===== src/rtl/elevator_call_scheduler_if.sv =====
// Call-button inputs and car drive/door/status outputs of the elevator call scheduler.
// The master side drives requests; the slave side is the scheduler.
interface elevator_call_scheduler_if #(
  parameter int N_FLOORS = 4,
  parameter int FLOOR_W  = 2
);
  logic [N_FLOORS-1:0] req;
  logic                hold_door;
  logic [FLOOR_W-1:0]  floor;
  logic                dir;
  logic                moving;
  logic                door_open;
  logic [N_FLOORS-1:0] pending;
  logic                arrive;

  modport master (
    output req, hold_door,
    input  floor, dir, moving, door_open, pending, arrive
  );

  modport slave (
    input  req, hold_door,
    output floor, dir, moving, door_open, pending, arrive
  );
endinterface


===== src/rtl/elevator_call_scheduler.sv =====
// Collective (SCAN) elevator dispatcher: latches floor calls, moves the car one floor at a
// time, reverses only when no calls remain ahead, and times the door dwell.
//
// state | meaning
// IDLE  | car stopped, door closed; picks door, move ahead, or reverse-and-move
// MOVE  | travelling one floor; timer counts down the floor-to-floor time
// DOOR  | door open at current floor; timer counts down the dwell
module elevator_call_scheduler #(
  parameter int N_FLOORS    = 4,
  parameter int FLOOR_W     = 2,
  parameter int MOVE_CYCLES = 8,
  parameter int DOOR_CYCLES = 16
) (
  input  logic                      clk,
  input  logic                      rst,
  elevator_call_scheduler_if.slave  bus
);

  localparam logic [1:0] IDLE = 2'd0;
  localparam logic [1:0] MOVE = 2'd1;
  localparam logic [1:0] DOOR = 2'd2;

  localparam int T_MAX = (MOVE_CYCLES > DOOR_CYCLES) ? MOVE_CYCLES : DOOR_CYCLES;
  localparam int TW    = $clog2(T_MAX + 1);

  localparam logic [TW-1:0] T_MOVE = TW'(MOVE_CYCLES);
  localparam logic [TW-1:0] T_DOOR = TW'(DOOR_CYCLES);
  localparam logic [TW-1:0] T_ONE  = TW'(1);

  logic [1:0]          state, state_n;
  logic [TW-1:0]       timer, timer_n;
  logic [FLOOR_W-1:0]  floor_r, floor_n, next_floor;
  logic                dir_r, dir_n;
  logic [N_FLOORS-1:0] pending_r, pending_n;
  logic                arrive_r, arrive_n;
  logic [N_FLOORS-1:0] eff, set_mask, clr_mask;

  // Any effective call strictly above f (d=0, UP) or strictly below f (d=1, DOWN).
  function automatic logic calls_beyond(input logic [N_FLOORS-1:0] e,
                                        input logic [FLOOR_W-1:0]  f,
                                        input logic                d);
    logic r;
    r = 1'b0;
    for (int i = 0; i < N_FLOORS; i++) begin
      if (d ? (FLOOR_W'(i) < f) : (FLOOR_W'(i) > f))
        r = r | e[i];
    end
    return r;
  endfunction

  assign eff        = pending_r | bus.req;
  assign next_floor = dir_r ? (floor_r - FLOOR_W'(1)) : (floor_r + FLOOR_W'(1));

  always_comb begin
    state_n  = state;
    timer_n  = timer;
    floor_n  = floor_r;
    dir_n    = dir_r;
    arrive_n = 1'b0;
    set_mask = bus.req;
    clr_mask = '0;

    case (state)
      IDLE: begin
        if (eff[floor_r]) begin
          state_n           = DOOR;
          timer_n           = T_DOOR;
          clr_mask[floor_r] = 1'b1;
        end else if (calls_beyond(eff, floor_r, dir_r)) begin
          state_n = MOVE;
          timer_n = T_MOVE;
        end else if (calls_beyond(eff, floor_r, ~dir_r)) begin
          state_n = MOVE;
          timer_n = T_MOVE;
          dir_n   = ~dir_r;
        end
      end

      MOVE: begin
        if (timer == T_ONE) begin
          floor_n  = next_floor;
          arrive_n = 1'b1;
          if (eff[next_floor]) begin
            state_n              = DOOR;
            timer_n              = T_DOOR;
            clr_mask[next_floor] = 1'b1;
          end else if (calls_beyond(eff, next_floor, dir_r)) begin
            timer_n = T_MOVE;
          end else begin
            state_n = IDLE;
          end
        end else begin
          timer_n = timer - T_ONE;
        end
      end

      DOOR: begin
        // A call at the open floor is absorbed: it extends the dwell instead of latching.
        set_mask[floor_r] = 1'b0;
        if (bus.hold_door || bus.req[floor_r]) begin
          timer_n = T_DOOR;
        end else if (timer == T_ONE) begin
          state_n = IDLE;
        end else begin
          timer_n = timer - T_ONE;
        end
      end

      default: begin
        state_n = IDLE;
      end
    endcase

    pending_n = (pending_r | set_mask) & ~clr_mask;
  end

  always_ff @(posedge clk or posedge rst) begin
    if (rst) begin
      state     <= IDLE;
      timer     <= '0;
      floor_r   <= '0;
      dir_r     <= 1'b0;
      pending_r <= '0;
      arrive_r  <= 1'b0;
    end else begin
      state     <= state_n;
      timer     <= timer_n;
      floor_r   <= floor_n;
      dir_r     <= dir_n;
      pending_r <= pending_n;
      arrive_r  <= arrive_n;
    end
  end

  assign bus.floor     = floor_r;
  assign bus.dir       = dir_r;
  assign bus.moving    = (state == MOVE);
  assign bus.door_open = (state == DOOR);
  assign bus.pending   = pending_r;
  assign bus.arrive    = arrive_r;

endmodule


===== src/flat_wrapper.sv =====
// flat-port wrapper written by rule: the top's interface ports become plain ports
module elevator_call_scheduler_flat 
#(
  parameter int N_FLOORS    = 4,
  parameter int FLOOR_W     = 2,
  parameter int MOVE_CYCLES = 8,
  parameter int DOOR_CYCLES = 16
)
  (clk, rst, bus_req, bus_hold_door, bus_floor, bus_dir, bus_moving, bus_door_open, bus_pending, bus_arrive);
  elevator_call_scheduler_if #(.N_FLOORS(N_FLOORS), .FLOOR_W(FLOOR_W)) bus_i ();
  input  logic clk;
  input  logic rst;
  input wire logic [$bits(bus_i.req)-1:0] bus_req;
  input wire logic [$bits(bus_i.hold_door)-1:0] bus_hold_door;
  output wire logic [$bits(bus_i.floor)-1:0] bus_floor;
  output wire logic [$bits(bus_i.dir)-1:0] bus_dir;
  output wire logic [$bits(bus_i.moving)-1:0] bus_moving;
  output wire logic [$bits(bus_i.door_open)-1:0] bus_door_open;
  output wire logic [$bits(bus_i.pending)-1:0] bus_pending;
  output wire logic [$bits(bus_i.arrive)-1:0] bus_arrive;
  assign bus_i.req = bus_req;
  assign bus_i.hold_door = bus_hold_door;
  assign bus_floor = bus_i.floor;
  assign bus_dir = bus_i.dir;
  assign bus_moving = bus_i.moving;
  assign bus_door_open = bus_i.door_open;
  assign bus_pending = bus_i.pending;
  assign bus_arrive = bus_i.arrive;
  elevator_call_scheduler #(.N_FLOORS(N_FLOORS), .FLOOR_W(FLOOR_W), .MOVE_CYCLES(MOVE_CYCLES), .DOOR_CYCLES(DOOR_CYCLES)) u_core (.clk(clk), .rst(rst), .bus(bus_i));
endmodule

===== config.mk =====
export PLATFORM = asap7
export DESIGN_NAME = elevator_call_scheduler_flat
export DESIGN_NICKNAME = d
export VERILOG_FILES = /design/src/rtl/elevator_call_scheduler_if.sv /design/src/rtl/elevator_call_scheduler.sv /design/src/flat_wrapper.sv
export SDC_FILE = /design/constraint.sdc
export NUM_CORES = 1
export LEC_CHECK = 0
export ABC_AREA = 1
export BUFFER_PORTS_ARGS = -buffer_cell BUFx2_ASAP7_75t_R
export CAP_MARGIN = 20
export CELL_PAD_IN_SITES_DETAIL_PLACEMENT = 0
export CELL_PAD_IN_SITES_GLOBAL_PLACEMENT = 1
export CORE_ASPECT_RATIO = 1.2
export CORE_UTILIZATION = 52
export CORNER = BC
export CTS_BUF_LIST = BUFx4_ASAP7_75t_R BUFx8_ASAP7_75t_R
export DETAILED_ROUTE_END_ITERATION = 12
export HOLD_SLACK_MARGIN = 3.0
export PLACE_DENSITY_LB_ADDON = 0.1
export SYNTH_ARGS = -nofsm -noshare
export SYNTH_HDL_FRONTEND = slang
export SYNTH_SLANG_ARGS = --single-unit

===== constraint.sdc =====
# times in ps, capacitances in fF
create_clock -name clk -period 390 [get_ports clk]
set_clock_uncertainty 15 [all_clocks]
set_input_delay 97.5 -clock clk [delete_from_list [all_inputs] [get_ports clk]]
set_output_delay 97.5 -clock clk [all_outputs]
set_load 1 [all_outputs]

==> results.txt, run 1 <==
Worst VDD drop: 3.20 mV
Net Sw Frac: 0.565
Internal Power: 0.000233 W
crit path time final: 297 ps
ANT nets after route: 0
Seq/Total Area, Yosys: 0.230
Reg area: 5.69 sq um
clk root buf: BUFx4
final WL: 452 microns
HP Class: reg -> reg
Max Freq: 3.37 GHz
Overflow after GRT: 0
global routing M3 resource utilization: 0.180
Layout Nets: 249
synthesized area: 24.7 sq um
starting DRC count in detailed routing: 16
GPL Wtd Cong: 0.516
Adder-Cell Fraction of Synth Area: 0
DP Cell Count: 291
Post-CTS Setup Inserts: 0
CTS resizes: 0
largest net degree at the start of global routing: 16
synth warn: 1
XOR/XNOR share of the synthesized area: 0.0195
CTS tree: done
unrepaired setup endpoints after global routing: false
Die H: 9.54 microns
number of port buffers: 16
GRT Overall Usage: 0.0790
slew margin rel.: 0.643
busiest grt layer: M3
first-pass GRT wire length: 775 microns
# DRC: 0
cell count after synthesis: 211
Critical Path RT: 278 ps
Net Sw Power: 0.000303 W
Clk Latency, worst-skew pair: 38 ps
clock share of power: 0.074
Vias: 1709
Detailed Place HPWL: 385 microns
DRT Pass-1 Iters: 3
ANT cells: 0
kind of critical path: reg -> out
max-slew violations: 0
vias in the first global route: 1664
largest family of logic cells by synthesized area: simple AND/OR/NAND/NOR gates
H-tree Lvls: 1
setup ws final: 93.1 ps
measured slew at the worst slew-check pin: 114 ps
status: finished, final reports clean
cts hold-fix bufs: 0
Worst setup SP type: flop
Cell variety after synth: 26
Power Dens Cells: 19400 nW/um^2
worst-path fanout max: 13
Final Hold Viols: 0
die area: 79.1 sq um
TNS Setup: 0 ps
num rows: 27
total CTS buffers: 3
Max clock buf depth: 2
Tcrit/Tclk final: 0.761
share of cells above drive strength 1: 0.212
GRT M4 Usage: 0.0154
Starting Density: 0.545
wire length per cell: 1.53 microns
Critical Path Sink Type: output port
Multi-input gate area: 16.3 sq um
Final Setup Violations: 0
Comb power frac: 0.730
# fillers: 260
clock-pin slew on the worst setup and hold paths: 16 ps
simple-gate portion of the synthesized area: 0.391
Static Leak: 15.1 nW
Synth-to-Final Area Change: 12.0%
pre-CTS setup slack: 93.5 ps
CP arrival: 184 ps
Seq pwr share: 0.196
GR Layer Usage M2: 0.158
Post-Syn Area per Cell: 0.117 sq um
synthesis-stage register bit count: 15
Max Cap Viol: 0
Die W: 8.29 microns
post-synthesis compound-gate area fraction: 0.252
via-per-instance ratio: 5.79
CTS sink count: 15
core box area: 45.3 sq um
IO Pins: 17
non-filler cells in the finished layout: 295
[stage by stage]
stage,hold WS (ps),power (W),utilization,cell area [sq um]
after floorplan,37.3,0.000467,-,25.3
after global placement,40.3,0.000496,0.602,27.3
after detailed placement,40.7,0.000498,0.602,27.3
after CTS,41.3,0.000539,0.610,27.6
after global routing,44.2,0.000560,0.610,27.6
final,40.9,0.000536,0.610,27.6
[cells in the final DEF (no fill, tap or decap)]
cell type,synthesis,final
BUFx3,0,1
NOR2x2,7,7
NOR2x1,27,27
OR2x2,1,1
INVx1,29,29
AND2x2,4,4
AO21x1,8,8
INVx4,1,1
NAND2x1,38,38
OR4x1,1,1
AND4x1,1,1
AOI21x1,19,19
BUFx4,0,3
AND3x1,3,3
AND2x4,1,1
OA21x2,2,2
OAI21x1,23,23
DFFASRHQNx1,15,15
NAND2x2,3,3
BUFx2,0,16
NAND3x1,3,3
INVx2,7,8
OA211x2,1,1
NOR3x1,6,6
XOR2x2,3,3
TIEHIx1,1,15
AOI22x1,2,2
[critical path: stages, from the launching register on]
cell and delay [ps]:
DFFASRHQNx1 86, INVx2 35, BUFx2 21
[area by class of cell]
cell class | instances | area share
multi-input combinational | 153 | 0.591
tap | 54 | 0.0570
clock inverter | 1 | 0.00211
clock buffer | 3 | 0.0111
timing repair buffer | 17 | 0.0454
inverter | 37 | 0.0639
sequential | 15 | 0.206
tie | 15 | 0.0237
[routing by layer]
| layer | up-vias | routed length, microns |
|---|---|---|
| M5 | 0 | 16 |
| M2 | 936 | 161 |
| M1 | 708 | - |
| M3 | 48 | 255 |
| M6 | 0 | 0 |
| M4 | 17 | 18 |
| M7 | - | 0 |
[logic make-up after synthesis]
family	Yosys count
AND/OR/NAND/NOR	95
AO/OA/AOI/OAI	55
buffers and inverters	42
flip-flops	15
XOR/XNOR	3
other	1
[worst paths after layout]
path | startpoint | end | slack, ps | cells after the start
max in group asynchronous | rst | u_core.state[0] | 278 | 2
min in group asynchronous | rst | u_core.bus.pending[3] | 65 | 2
setup / recovery | u_core.bus.floor[1] | bus_floor[1] | 93 | 2
hold reg to reg | u_core.timer[1] | u_core.timer[1] | 41 | 3
hold / removal | u_core.timer[1] | u_core.timer[1] | 41 | 3
setup reg to reg | u_core.bus.floor[1] | u_core.timer[4] | 103 | 8
[synth_stat cells]
cell	count	area, sq um
AO21x1	8	0.700
TIEHIx1	1	0.0437
AND3x1	3	0.262
NAND3x1	3	0.481
OR4x1	1	0.102
AND2x4	1	0.146
NOR2x2	7	1.02
BUFx12f	1	0.262
OA21x2	2	0.204
BUFx6f	4	0.583
OAI21x1	23	2.68
AOI22x1	2	0.292
OA211x2	1	0.117
INVx2	7	0.408
XOR2x2	3	0.481
OR2x2	1	0.0875
NOR2x1	27	2.36
INVx1	29	1.27
AOI21x1	19	2.22
INVx4	1	0.0875
AND4x1	1	0.102
NAND2x2	3	0.437
NOR3x1	6	0.962
AND2x2	4	0.350
DFFASRHQNx1	15	5.69
NAND2x1	38	3.32
[registers in the layout (all words and copies together) (netlist names)]
| signal | flops |
|---|---|
| u_core.timer | 5 |
| u_core.bus.pending | 4 |
| u_core.bus.floor | 2 |
| u_core.state | 2 |
| u_core.bus.arrive | 1 |
| u_core.bus.dir | 1 |
[power groups by stage]
stage                     sequential [W]  combinational (W)  clock [W]
final                           0.000105           0.000391  0.0000396
after global routing            0.000107           0.000411  0.0000422
after CTS                       0.000105           0.000392  0.0000408
after detailed placement        0.000107           0.000391          0
after global placement          0.000106           0.000390          0
after floorplan                0.0000929           0.000375          0
No activity file was read; power rests on OpenSTA's default activity.
==> inputs of run 2 (changes only) <==
--- a/config.mk
+++ b/config.mk
@@ -11,7 +11,7 @@
 export CELL_PAD_IN_SITES_DETAIL_PLACEMENT = 0
 export CELL_PAD_IN_SITES_GLOBAL_PLACEMENT = 1
 export CORE_ASPECT_RATIO = 1.2
-export CORE_UTILIZATION = 52
+export CORE_UTILIZATION = 48
 export CORNER = BC
 export CTS_BUF_LIST = BUFx4_ASAP7_75t_R BUFx8_ASAP7_75t_R
 export DETAILED_ROUTE_END_ITERATION = 12
==> constraint.sdc (replaced) <==
# times in ps, capacitances in fF
create_clock -name clk -period 290 [get_ports clk]
set_clock_uncertainty 15 [all_clocks]
set_input_delay 72.5 -clock clk [delete_from_list [all_inputs] [get_ports clk]]
set_output_delay 72.5 -clock clk [all_outputs]
set_load 1 [all_outputs]
==> run 2 against run 1 <==
Effect of this change: design area is 1.0% higher; largest cell class unchanged; clock power is 52% higher; utilization is 4.1 points lower; clock-buffer cell count is 1 higher; combinational power is 38% higher.
==> results.txt, run 2 (synthesis results as in run 1) <==
kind of critical path: reg -> reg
TNS Setup: 0 ps (unchanged)
Synth-to-Final Area Change: 13.1%
Seq pwr share: 0.186 (-0.010)
vias in the first global route: 1675 (+0.66%)
Die W: 8.54 microns (+3.1%)
Post-CTS Setup Inserts: 0 (unchanged)
Comb power frac: 0.733 (+0.003)
num rows: 28 (+3.7%)
clk root buf: BUFx4
total CTS buffers: 3 (unchanged)
Tcrit/Tclk final: 0.921
Worst VDD drop: 4.00 mV (+25%)
first-pass GRT wire length: 763 microns (-1.5%)
Detail Route M3 WL: 272 microns (+6.7%)
CP max stage delay: 73 ps (-13 ps)
Static Leak: 15.3 nW (+1.8%)
IO Pins: 17 (unchanged)
number of port buffers: 16 (unchanged)
final instance area: 27.9 sq um (+1.0%)
Layout Nets: 251 (+0.80%)
ANT cells: 0 (unchanged)
CTS resizes: 0 (unchanged)
Final Hold Viols: 0 (unchanged)
cts hold-fix bufs: 0 (unchanged)
Max Freq: 3.74 GHz
Die H: 9.85 microns (+3.2%)
ANT nets after route: 0 (unchanged)
# fillers: 306 (+18%)
Clk Latency, worst-skew pair: 38 ps (about the same)
max-slew violations: 0 (unchanged)
H-tree Lvls: 1 (unchanged)
share of cells above drive strength 1: 0.218 (+0.00649)
final WL: 472 microns (+4.4%)
# DRC: 0 (unchanged)
CP arrival: 277 ps (+93 ps)
most flop-heavy register: u_core.timer
crit path time final: 267 ps
Crit path max-delay family: simple AND/OR/NAND/NOR gates
Starting Density: 0.504 (-0.0414)
measured slew at the worst slew-check pin: 97.8 ps (-16.6 ps)
Vias: 1740 (+1.8%)
die area: 84.2 sq um (+6.4%)
worst-path fanout max: 8 (-5)
DR WL M4: 18 microns (unchanged)
Slowest cell on crit path: DFFASRHQNx1
HP Class: reg -> reg
FF-to-FF Start: u_core.bus.floor[0]
starting DRC count in detailed routing: 7 (-9)
GPL Wtd Cong: 0.526 (+2.0%)
final core occ: 0.570 (-0.0407)
Max Cap Viol: 0 (unchanged)
crit-path cells: BUFx3, NOR2x2, NAND2x1, NAND2x2, NOR3x1, AND3x1, NOR3x1, NOR2x2
Power Dens Cells: 26300 nW/um^2 (+36%)
M2 wire length: 166 microns (+3.1%)
DRT Pass-1 Iters: 2 (-1)
DP Cell Count: 295 (+1.4%)
WP buf/inv: 1 (-1)
Hold WS: 41.0 ps (+0.0767 ps)
Largest register FFs: 5 (unchanged)
non-filler cells in the finished layout: 299 (+1.4%)
Critical Path Sink Type: flop
clock-pin slew on the worst setup and hold paths: 14 ps (about the same)
via-per-instance ratio: 5.82 (+0.45%)
core box area: 49.0 sq um (+8.2%)
Post-Place Cell Area: 27.5 sq um (+0.86%)
largest net degree at the start of global routing: 16 (unchanged)
Critical path origin: u_core.bus.floor[0]
Internal Power: 0.000324 W (+39%)
Critical Path RT: 300 ps (+22 ps)
commonest non-fill, non-tap cell in the layout: NAND2x1
Worst setup SP type: flop
Max clock buf depth: 2 (unchanged)
Net Sw Frac: 0.558 (-0.00649)
CTS sink count: 15 (unchanged)
Final Setup Violations: 0 (unchanged)
Detailed Place HPWL: 400 microns (+4.0%)
GRT Overall Usage: 0.0744 (-0.00458)
CTS tree: done
Net Sw Power: 0.000410 W (+35%)
hold path start: u_core.timer[1]
status: finished, final reports clean
commonest non-fill, non-tap cells in the layout: 38 x NAND2x1, 29 x INVx1, 27 x NOR2x1
clock share of power: 0.082 (+0.008)
unrepaired setup endpoints after global routing: false
Overflow after GRT: 0 (unchanged)
slew margin rel.: 0.695 (+0.0518)
wire length per cell: 1.58 microns (+3.0%)
-- run 2: changes by cell type in the layout (fill, tap and decap cells not counted) --
| cell | previous run | this run |
|---|---|---|
| BUFx3 | 1 | 3 |
| BUFx4 | 3 | 4 |
| INVx2 | 8 | 7 |
-- run 2: power groups by stage --
stage                     Clock [W]  Combinational [W]  Sequential, W
after global placement            0           0.000539       0.000138
after detailed placement          0           0.000539       0.000138
after global routing      0.0000618           0.000564       0.000139
after CTS                 0.0000602           0.000540       0.000137
final                     0.0000600           0.000538       0.000136
after floorplan                   0           0.000504       0.000125
-- run 2: layer usage --
layer,vias to the layer above,track usage,part of all wire
M1,712,-,-
M5,0,0.0217,0.030
M4,17,0.0123,0.038
M6,0,0,0
M2,961,0.154,0.35
M3,50,0.169,0.58
M7,-,0,0
-- run 2: worst register-to-register path, stage by stage (launching register included) --
cell         delay [ps]
DFFASRHQNx1          73
BUFx3                33
NOR2x2               17
NAND2x1              14
NAND2x2              15
NOR3x1               17
AND3x1               38
NOR3x1               25
NOR2x2                9
-- run 2: cell type report --
type                            instances  area, sq um  area share
Timing Repair Buffer                   19         1.43      0.0512
Tie cell                               15        0.656      0.0235
Multi-Input combinational cell        153         16.3       0.585
Inverter                               37         1.76      0.0632
Sequential cell                        15         5.69       0.204
Tap cell                               56         1.63      0.0585
Clock buffer                            4        0.408      0.0146
-- run 2: path summary, 6_finish.rpt --
check	to	slack, ps	depth (start not counted)
worst max-delay path	u_core.timer[4]	23	8
worst min-delay path	u_core.timer[1]	41	3
worst max register to register	u_core.timer[4]	23	8
worst min register to register	u_core.timer[1]	41	3
max in group asynchronous	u_core.bus.dir	204	2
min in group asynchronous	u_core.bus.pending[3]	41	2
-- run 2: stage by stage --
step,power [W],setup slack [ps]
floorplan,0.000629,54.4
global placement,0.000676,22.1
detailed placement,0.000677,20.5
CTS,0.000736,24.5
global route,0.000764,16.5
finish,0.000734,22.9
==> inputs of run 3 (changes only) <==
--- a/config.mk
+++ b/config.mk
@@ -16,6 +16,7 @@
 export CTS_BUF_LIST = BUFx4_ASAP7_75t_R BUFx8_ASAP7_75t_R
 export DETAILED_ROUTE_END_ITERATION = 12
 export HOLD_SLACK_MARGIN = 3.0
+export MAX_ROUTING_LAYER = M5
 export PLACE_DENSITY_LB_ADDON = 0.1
 export SYNTH_ARGS = -nofsm -noshare
 export SYNTH_HDL_FRONTEND = slang
==> run 3 against run 2 <==
Effect of this change: first-iteration DRC count rose to 2.6 times the previous value; clock-buffer cell count down 1; global-route usage up 2.2 points; flip-flop and latch count unchanged; largest cell class unchanged.
==> results.txt, run 3 (synthesis results as in run 1) <==
status: finished, final reports clean
Final Setup Violations: 0 (unchanged)
DRT Pass-1 Iters: 2 (unchanged)
TNS Setup: 0 ps (unchanged)
CP max stage delay: 73 ps (about the same)
setup ws final: 23.2 ps (+0.305 ps)
Critical Path RT: 300 ps (about the same)
commonest non-fill, non-tap cells in the layout: 38 x NAND2x1, 29 x INVx1, 27 x NOR2x1
via-per-instance ratio: 5.76 (-1.0%)
starting DRC count in detailed routing: 18 (+11)
Slowest cell on crit path: DFFASRHQNx1
# DRC: 0 (unchanged)
number of port buffers: 16 (unchanged)
IO Pins: 17 (unchanged)
max-slew violations: 0 (unchanged)
CP arrival: 276 ps (about the same)
Detailed Place HPWL: 398 microns (-0.57%)
CTS sink count: 15 (unchanged)
Detail Route M3 WL: 266 microns (-2.2%)
Largest register FFs: 5 (unchanged)
Crit path max-delay family: simple AND/OR/NAND/NOR gates
Die H: 9.85 microns (unchanged)
CTS resizes: 0 (unchanged)
Layout Nets: 251 (unchanged)
Max Cap Viol: 0 (unchanged)
Synth-to-Final Area Change: 12.9%
largest net degree at the start of global routing: 16 (unchanged)
Worst setup SP type: flop
Post-CTS Setup Inserts: 0 (unchanged)
DP Cell Count: 295 (unchanged)
GPL Wtd Cong: 0.547 (+3.9%)
WP buf/inv: 1 (unchanged)
Tcrit/Tclk final: 0.920 (-0.00105)
Starting Density: 0.504 (unchanged)
wire length per cell: 1.57 microns (-0.85%)
most flop-heavy register: u_core.timer
die area: 84.2 sq um (unchanged)
M2 wire length: 168 microns (+1.2%)
Max Freq: 3.75 GHz (+0.11%)
final WL: 468 microns (-0.85%)
Critical Path Sink Type: flop
commonest non-fill, non-tap cell in the layout: NAND2x1
kind of critical path: reg -> reg
crit-path cells: BUFx3, NOR2x2, NAND2x1, NAND2x2, NOR3x1, AND3x1, NOR3x1, NOR2x2
H-tree Lvls: 1 (unchanged)
clock-pin slew on the worst setup and hold paths: 15 ps (about the same)
HP Class: reg -> reg
ANT nets after route: 0 (unchanged)
clk root buf: BUFx4
Worst VDD drop: 4.24 mV (+6.0%)
Overflow after GRT: 0 (unchanged)
Final Power: 0.000728 W (-0.84%)
core box area: 49.0 sq um (unchanged)
measured slew at the worst slew-check pin: 103 ps (+5.38 ps)
Static Leak: 15.3 nW (-0.28%)
Die W: 8.54 microns (unchanged)
slew margin rel.: 0.678 (-0.0168)
first-pass GRT wire length: 764 microns (+0.13%)
Clk Latency, worst-skew pair: 38 ps (about the same)
Max clock buf depth: 2 (unchanged)
CTS tree: done
num rows: 28 (unchanged)
GRT Overall Usage: 0.0968 (+0.0223)
cts hold-fix bufs: 0 (unchanged)
non-filler cells in the finished layout: 299 (unchanged)
ANT cells: 0 (unchanged)
pre-CTS setup slack: 20.1 ps (-0.380 ps)
Top Layer Used: M5
DR WL M4: 20 microns (+11%)
total CTS buffers: 3 (unchanged)
vias in the first global route: 1650 (-1.5%)
Vias: 1722 (-1.0%)
unrepaired setup endpoints after global routing: false
worst-path fanout max: 8 (unchanged)
share of cells above drive strength 1: 0.218 (unchanged)
Power Dens Cells: 26100 nW/um^2 (-0.68%)
crit path time final: 267 ps (-0.305 ps)
Final Hold Viols: 0 (unchanged)
-- run 3: metrics by stage --
| step | hold WS (ps) | cell area [sq um] | util |
|---|---|---|---|
| 3_5_place_dp | 40.4 | 27.5 | 0.561 |
| 4_1_cts | 40.5 | 27.9 | 0.569 |
| 5_1_grt | 42.9 | 27.9 | 0.569 |
| 3_3_place_gp | 40.7 | 27.5 | 0.561 |
| 6_report | 40.5 | 27.9 | 0.569 |
| 2_1_floorplan | 37.3 | 25.3 | - |
-- run 3: final timing paths --
path | from | endpoint | slack [ps] | cells after the start
max in group asynchronous | rst | u_core.bus.pending[0] | 200 | 2
min in group asynchronous | rst | u_core.bus.arrive | 42 | 2
min | u_core.timer[1] | u_core.timer[1] | 41 | 3
max | u_core.bus.floor[0] | u_core.timer[4] | 23 | 8
min reg2reg | u_core.timer[1] | u_core.timer[1] | 41 | 3
max reg2reg | u_core.bus.floor[0] | u_core.timer[4] | 23 | 8
-- run 3: final cells by class --
cell class | count | area [sq um]
tie cells | 15 | 0.656
clock inverters | 1 | 0.0583
inverters | 37 | 1.76
flip-flops and latches | 15 | 5.69
well taps | 56 | 1.63
fillers | 291 | 21.1
multi-input cells | 153 | 16.3
clock buffers | 3 | 0.306
repair buffers | 19 | 1.43
-- run 3: worst reg2reg max path, stage by stage (launching register included) --
cell	delay (ps)
DFFASRHQNx1	73
BUFx3	34
NOR2x2	15
NAND2x1	14
NAND2x2	15
NOR3x1	17
AND3x1	38
NOR3x1	24
NOR2x2	9
-- run 3: report_power, final --
part           leakage [nW]  internal (W)  switching, W   total, W
clock network         0.261     0.0000259     0.0000281  0.0000540
logic                  13.3      0.000190      0.000348   0.000538
registers              1.70      0.000102     0.0000346   0.000136
total                  15.3      0.000317      0.000411   0.000728
-- run 3: per-layer routing --
layer / up-vias / GRT usage
M7: - / -
M6: 0 / -
M5: 0 / 0.0217
M4: 16 / 0.0103
M3: 74 / 0.170
M2: 920 / 0.153
M1: 712 / -
